File: src/rtl/sha1_pkg.sv
// Shared constants, register map and FSM encoding for the SHA-1 accelerator.
package sha1_pkg;

  localparam logic [31:0] H_INIT0 = 32'h67452301;
  localparam logic [31:0] H_INIT1 = 32'hEFCDAB89;
  localparam logic [31:0] H_INIT2 = 32'h98BADCFE;
  localparam logic [31:0] H_INIT3 = 32'h10325476;
  localparam logic [31:0] H_INIT4 = 32'hC3D2E1F0;

  localparam logic [31:0] K_0 = 32'h5A827999;
  localparam logic [31:0] K_1 = 32'h6ED9EBA1;
  localparam logic [31:0] K_2 = 32'h8F1BBCDC;
  localparam logic [31:0] K_3 = 32'hCA62C1D6;

  localparam logic [4:0] ADDR_CTRL        = 5'd0;
  localparam logic [4:0] ADDR_MSG_BASE    = 5'd1;
  localparam logic [4:0] ADDR_DIGEST_BASE = 5'd17;
  localparam logic [4:0] ADDR_LAST        = 5'd21;

  typedef enum logic [1:0] {IDLE, LOAD, ROUND, FINAL} sha1_state_e;

  function automatic logic [31:0] rotl(input logic [31:0] x, input int unsigned n);
    return (x << n) | (x >> (32 - n));
  endfunction

  function automatic logic [31:0] sha1_f(input logic [6:0] t, input logic [31:0] b,
                                         input logic [31:0] c, input logic [31:0] d);
    if (t < 7'd20) return (b & c) | (~b & d);
    else if (t >= 7'd40 && t < 7'd60) return (b & c) | (b & d) | (c & d);
    else return b ^ c ^ d;
  endfunction

  function automatic logic [31:0] sha1_k(input logic [6:0] t);
    if (t < 7'd20) return K_0;
    else if (t < 7'd40) return K_1;
    else if (t < 7'd60) return K_2;
    else return K_3;
  endfunction

endpackage

File: src/rtl/sha1_core.sv
// One-block SHA-1 engine, one round per clock. start_i is a single-cycle pulse
// that is only honoured outside LOAD/ROUND; done_o stays high until the next start.
import sha1_pkg::*;

module sha1_core (
  input  logic         clk,
  input  logic         rst,
  input  logic         start_i,
  input  logic [511:0] msg_i,
  output logic         done_o,
  output logic [159:0] digest_o,
  output sha1_state_e  state_o
);

  sha1_state_e  state_q, state_d;
  logic [6:0]   t_q, t_d;
  logic [31:0]  a_q, b_q, c_q, d_q, e_q;
  logic [31:0]  a_d, b_d, c_d, d_d, e_d;
  logic [31:0]  w_q [16];
  logic [31:0]  w_d [16];
  logic [159:0] digest_q, digest_d;
  logic         done_q, done_d;
  logic [31:0]  temp, w_new;

  // w_q[i] holds W[t+i]; w_q[0] is the word consumed by the current round.
  assign temp  = rotl(a_q, 5) + sha1_f(t_q, b_q, c_q, d_q) + e_q + sha1_k(t_q) + w_q[0];
  assign w_new = rotl(w_q[13] ^ w_q[8] ^ w_q[2] ^ w_q[0], 1);

  always_comb begin
    state_d  = state_q;
    t_d      = t_q;
    a_d      = a_q;
    b_d      = b_q;
    c_d      = c_q;
    d_d      = d_q;
    e_d      = e_q;
    w_d      = w_q;
    digest_d = digest_q;
    done_d   = done_q;
    case (state_q)
      IDLE: begin
        if (start_i) begin
          state_d = LOAD;
          done_d  = 1'b0;
        end
      end
      LOAD: begin
        a_d = H_INIT0;
        b_d = H_INIT1;
        c_d = H_INIT2;
        d_d = H_INIT3;
        e_d = H_INIT4;
        for (int i = 0; i < 16; i++) w_d[i] = msg_i[511-32*i -: 32];
        t_d     = 7'd0;
        state_d = ROUND;
      end
      ROUND: begin
        e_d = d_q;
        d_d = c_q;
        c_d = rotl(b_q, 30);
        b_d = a_q;
        a_d = temp;
        for (int i = 0; i < 15; i++) w_d[i] = w_q[i+1];
        w_d[15] = w_new;
        t_d     = t_q + 7'd1;
        if (t_q == 7'd79) state_d = FINAL;
      end
      FINAL: begin
        digest_d = {H_INIT0 + a_q, H_INIT1 + b_q, H_INIT2 + c_q, H_INIT3 + d_q, H_INIT4 + e_q};
        if (start_i) begin
          state_d = LOAD;
          done_d  = 1'b0;
        end else begin
          state_d = IDLE;
          done_d  = 1'b1;
        end
      end
      default: state_d = IDLE;
    endcase
  end

  always_ff @(posedge clk or posedge rst) begin
    if (rst) begin
      state_q  <= IDLE;
      t_q      <= '0;
      a_q      <= '0;
      b_q      <= '0;
      c_q      <= '0;
      d_q      <= '0;
      e_q      <= '0;
      for (int i = 0; i < 16; i++) w_q[i] <= '0;
      digest_q <= '0;
      done_q   <= 1'b0;
    end else begin
      state_q  <= state_d;
      t_q      <= t_d;
      a_q      <= a_d;
      b_q      <= b_d;
      c_q      <= c_d;
      d_q      <= d_d;
      e_q      <= e_d;
      w_q      <= w_d;
      digest_q <= digest_d;
      done_q   <= done_d;
    end
  end

  // FINAL already counts as done so a status read on the digest-write edge sees it.
  assign done_o   = done_q | (state_q == FINAL);
  assign digest_o = digest_q;
  assign state_o  = state_q;

endmodule

File: src/rtl/top_level_wrapper.sv
// 32-bit slave port around sha1_core: message register file, control/status and
// digest readback with a registered, one-cycle read latency.
import sha1_pkg::*;

module top_level_wrapper (
  input  logic        clk,
  input  logic        reset,
  input  logic        write,
  input  logic        read,
  input  logic [31:0] address,
  input  logic [31:0] writedata,
  output logic [31:0] readdata
);

  logic [31:0]  msg_q [16];
  logic [31:0]  readdata_q, readdata_d;
  logic [511:0] msg_flat;
  logic [159:0] digest;
  logic         done, busy, start, addr_ok, is_msg;
  logic [4:0]   idx;
  logic [3:0]   msg_idx;
  logic [2:0]   dig_idx;
  sha1_state_e  core_state;

  assign addr_ok = (address[31:5] == '0);
  assign idx     = address[4:0];
  assign is_msg  = addr_ok && idx >= ADDR_MSG_BASE && idx < ADDR_DIGEST_BASE;
  assign msg_idx = 4'(idx - ADDR_MSG_BASE);
  assign dig_idx = 3'(idx - ADDR_DIGEST_BASE);
  assign busy    = (core_state == LOAD) || (core_state == ROUND);
  assign start   = write && addr_ok && idx == ADDR_CTRL && writedata[0] && !busy;

  always_comb begin
    msg_flat = '0;
    for (int i = 0; i < 16; i++) msg_flat[511-32*i -: 32] = msg_q[i];
  end

  always_comb begin
    readdata_d = '0;
    if (addr_ok) begin
      if (idx == ADDR_CTRL) begin
        readdata_d = {30'b0, done, busy};
      end else if (is_msg) begin
        readdata_d = msg_q[msg_idx];
      end else if (idx >= ADDR_DIGEST_BASE && idx <= ADDR_LAST) begin
        case (dig_idx)
          3'd0:    readdata_d = digest[159:128];
          3'd1:    readdata_d = digest[127:96];
          3'd2:    readdata_d = digest[95:64];
          3'd3:    readdata_d = digest[63:32];
          default: readdata_d = digest[31:0];
        endcase
      end
    end
  end

  always_ff @(posedge clk or posedge reset) begin
    if (reset) begin
      for (int i = 0; i < 16; i++) msg_q[i] <= '0;
      readdata_q <= '0;
    end else begin
      if (write && is_msg && !busy) msg_q[msg_idx] <= writedata;
      if (read) readdata_q <= readdata_d;
    end
  end

  assign readdata = readdata_q;

  sha1_core u_core (
    .clk      (clk),
    .rst      (reset),
    .start_i  (start),
    .msg_i    (msg_flat),
    .done_o   (done),
    .digest_o (digest),
    .state_o  (core_state)
  );

endmodule

File: config.mk
export PLATFORM = asap7
export DESIGN_NAME = top_level_wrapper
export DESIGN_NICKNAME = d
export VERILOG_FILES = /design/src/rtl/sha1_pkg.sv /design/src/rtl/sha1_core.sv /design/src/rtl/top_level_wrapper.sv
export SDC_FILE = /design/constraint.sdc
export NUM_CORES = 2
export LEC_CHECK = 0
export BUFFER_PORTS_ARGS = -buffer_cell BUFx2_ASAP7_75t_R
export CORE_ASPECT_RATIO = 0.9
export CORE_MARGIN = 2.5
export CORE_UTILIZATION = 50
export CORNER = TC
export DETAILED_ROUTE_END_ITERATION = 6
export PLACE_DENSITY = 0.73
export SLEW_MARGIN = 20
export SYNTH_ARGS = -nofsm -noshare
export SYNTH_HDL_FRONTEND = slang
export SYNTH_SLANG_ARGS = --single-unit
File: constraint.sdc
# times in ps, capacitances in fF
create_clock -name clk -period 4420 [get_ports clk]
set_clock_uncertainty 10 [all_clocks]
set_input_delay 442 -clock clk [delete_from_list [all_inputs] [get_ports clk]]
set_output_delay 442 -clock clk [all_outputs]
set_load 5 [all_outputs]
==> run metrics <==
status completed; number of global-route vias before repair 76200; Via density approximately 8.5; clock-pin slew on the worst setup and hold paths between 15 and 20 ps; total CTS buffers 77; Syn Area/Cell 0.137 µm²; vias post-DR 89600; number of fillers in the final layout around 12000; largest net degree at the start of global routing 170; Post-Layout Cell Count 10500; port buffer count 99; flops & latches, synth roughly 1400; 1st-iter DRT viols between 2000 and 3000; critical path required time 4490 ps; share of layout cells above drive strength 1 25.9%; CTS Root Cell BUFx16f; grt ovf 0; die height 52.1 µm; post-route cell area 1320 µm²; final hold vios 0; Slew @ Worst Pin 312 ps; Gate Count Post-Synth approximately 9000; DRT Pass-1 Iters 4; RSZ-0062 raised after global routing false; ANT nets after route 0; Final Util between 50 and 60%; # rows approximately 170; io pins 100; Area contributors post-synth DFFASRHQNx1 (43%), NAND2x1 (9.6%), AO21x1 (9.3%); FMAX 0.931 GHz; setup TNS 0 ps; total routed wirelength 31400 µm; hold buffer count at CTS 0; post-route clock period utilization 24.3%; Cell Pwr Density 474 nW/µm²; Initial Util approximately half; most numerous cell in the Yosys netlist DFFASRHQNx1; Hold Path Class reg2reg; max-slew violations 0; Worst setup SP type flop; Layout area overhead 7.17%; Final Wtd Congestion 0.594; Leak 1200 nW; Antenna Cells 0; FF-to-FF Start u_core.t_q[5]; CTS H-tree lvls 3; CP Max Fanout 19; Setup crit start u_core.t_q[5]; placed instance count 10400; ys async rst share 100%; Total GRT Usage 12.1%; critical path class reg2reg; top-area cell type share of the netlist area 42.5%; Seq/Total Area, Yosys 42.5%; Yosys top cell by area DFFASRHQNx1; Yosys cell types 49; slew margin rel. 2.61%; Core ar. 2440 µm²; Max Cap Violations 0; placed cell area 1280 µm²; YS warnings 1; Hold Crit Start u_core.digest_o[37]; Avg WL per Cell 2.98 µm; # setup viols final 0; post-CTS sizing 0; Max clock buf depth 3; Final nets 10100; nature of the critical path endpoint flop; total power 628 µW; CTS Sinks 1386; worst path arrival time 1145 ps; Post-synth top cells DFFASRHQNx1 (1386), NAND2x1 (1355), AO21x1 (1315); Die Wd approximately 57 µm; CTS tree built; Max IR drop VDD 0.381 mV; mapped cell area 1240 µm²; die area 2990 µm²; min cycle time layout 1074 ps; DP HPWL roughly 20000 µm; Synth Flop Type DFFASRHQNx1; first-pass GRT wire length 46000 µm; DR DRC count 0; setup bufs post-CTS 0; Worst-Skew Late Latency 107 ps
logic make-up (layout without fill, tap and decap cells):
group           after synthesis  in the layout  share of synthesized area (%)
flops                      1386           1386                           42.5
compound gates             3232           3232                           27.2
fa+ha+maj                   129            129                           1.97
other cells                   1           1386                        0.00354
xor+xnor                    293            293                           3.81
buf+inv                    1588           1206                           7.46
simple gates               2382           2382                           17.0
path summary, 6_finish.rpt:
path | slack [ps] | depth (start not counted) | end
max in group asynchronous | 3475 | 8 | msg_flat[55]
max | 3346 | 24 | u_core.a_q[28]
min in group asynchronous | 365 | 2 | readdata[27]
max reg2reg | 3346 | 24 | u_core.a_q[28]
min | 46 | 1 | u_core.digest_o[37]
min reg2reg | 46 | 1 | u_core.digest_o[37]
cell type report:
cell class | count | area [µm²] | area share (%)
Sequential cell | 1386 | 525 | 39.7
Inverter | 853 | 37.5 | 2.84
Timing Repair Buffer | 213 | 25.4 | 1.92
Clock inverter | 24 | 2.62 | 0.198
Clock buffer | 116 | 39.4 | 2.97
Tap cell | 521 | 15.2 | 1.15
Multi-Input combinational cell | 6036 | 618 | 46.7
Tie cell | 1386 | 60.6 | 4.58
cells in the final DEF (no fill, tap or decap), types with 40 or more instances in the layout:
cell type | netlist | routed
OAI22x1 | 42 | 42
AOI21x1 | 40 | 40
XNOR2x2 | 231 | 231
AO21x1 | 1315 | 1315
OA211x2 | 699 | 699
FAx1 | 102 | 102
BUFx3 | 59 | 59
AND3x1 | 110 | 110
NAND2x1 | 1355 | 1355
OR3x1 | 201 | 201
XOR2x2 | 58 | 58
TIEHIx1 | 1 | 1386
OR2x2 | 73 | 73
INVx1 | 852 | 847
AND2x2 | 192 | 192
AO22x1 | 51 | 51
NOR2x1 | 393 | 393
DFFASRHQNx1 | 1386 | 1386
OAI21x1 | 59 | 59
OA21x2 | 822 | 822
OA22x2 | 104 | 104
BUFx2 | 669 | 109
BUFx24 | 0 | 84
flip-flops by register name (all words and copies together) (netlist names):
signal	count
u_core.e_q	32
u_core.w_q	512
msg_flat	512
u_core.c_q	32
readdata	32
u_core.a_q	32
u_core.digest_o	160
u_core.b_q	32
u_core.t_q	7
u_core.done_q	1
u_core.d_q	32
u_core.state_o	2
power by group:
group	total, mW	internal, mW	leakage, nW	switching (mW)
combinational	0.0448	0.0100	910	0.0339
sequential	0.244	0.244	229	0.000255
clock	0.339	0.200	65.6	0.138
per-layer routing:
metal / wire [µm] / up-vias / global-route usage (%)
M5: 419 / 9 / 1.11
M3: 15100 / 7555 / 24.1
M4: 5490 / 325 / 4.35
M1: - / 30500 / -
M6: 7 / 0 / 0
M2: 10300 / 51200 / 29.7
M7: 0 / - / 0
through the flow:
| step | hold slack, ps | setup slack, ps |
|---|---|---|
| after global placement | 45.8 | 3350 |
| after CTS | 46.1 | 3360 |
| after detailed placement | 46.4 | 3350 |
| after global routing | 47.0 | 3323 |
| after floorplan | 43.8 | 66.5 |
| final | 46.4 | 3346 |
critical path: stages (launching register included):
cell and delay [ps]:
DFFASRHQNx1 83, OR4x1 60, NAND2x1 30, NOR2x1 23, INVx2 52, AND2x2 84, INVx1 73, NOR2x1 28
AO21x1 24, NAND2x1 13, AND2x2 27, XNOR2x2 28, FAx1 54, INVx1 21, FAx1 102, XOR2x2 65
AND4x1 42, AOI22x1 13, OA211x2 39, AO211x2 29, OA21x2 30, OR3x1 27, OA211x2 36, XNOR2x2 29
AO21x1 18
No activity file was read; power rests on OpenSTA's default activity.
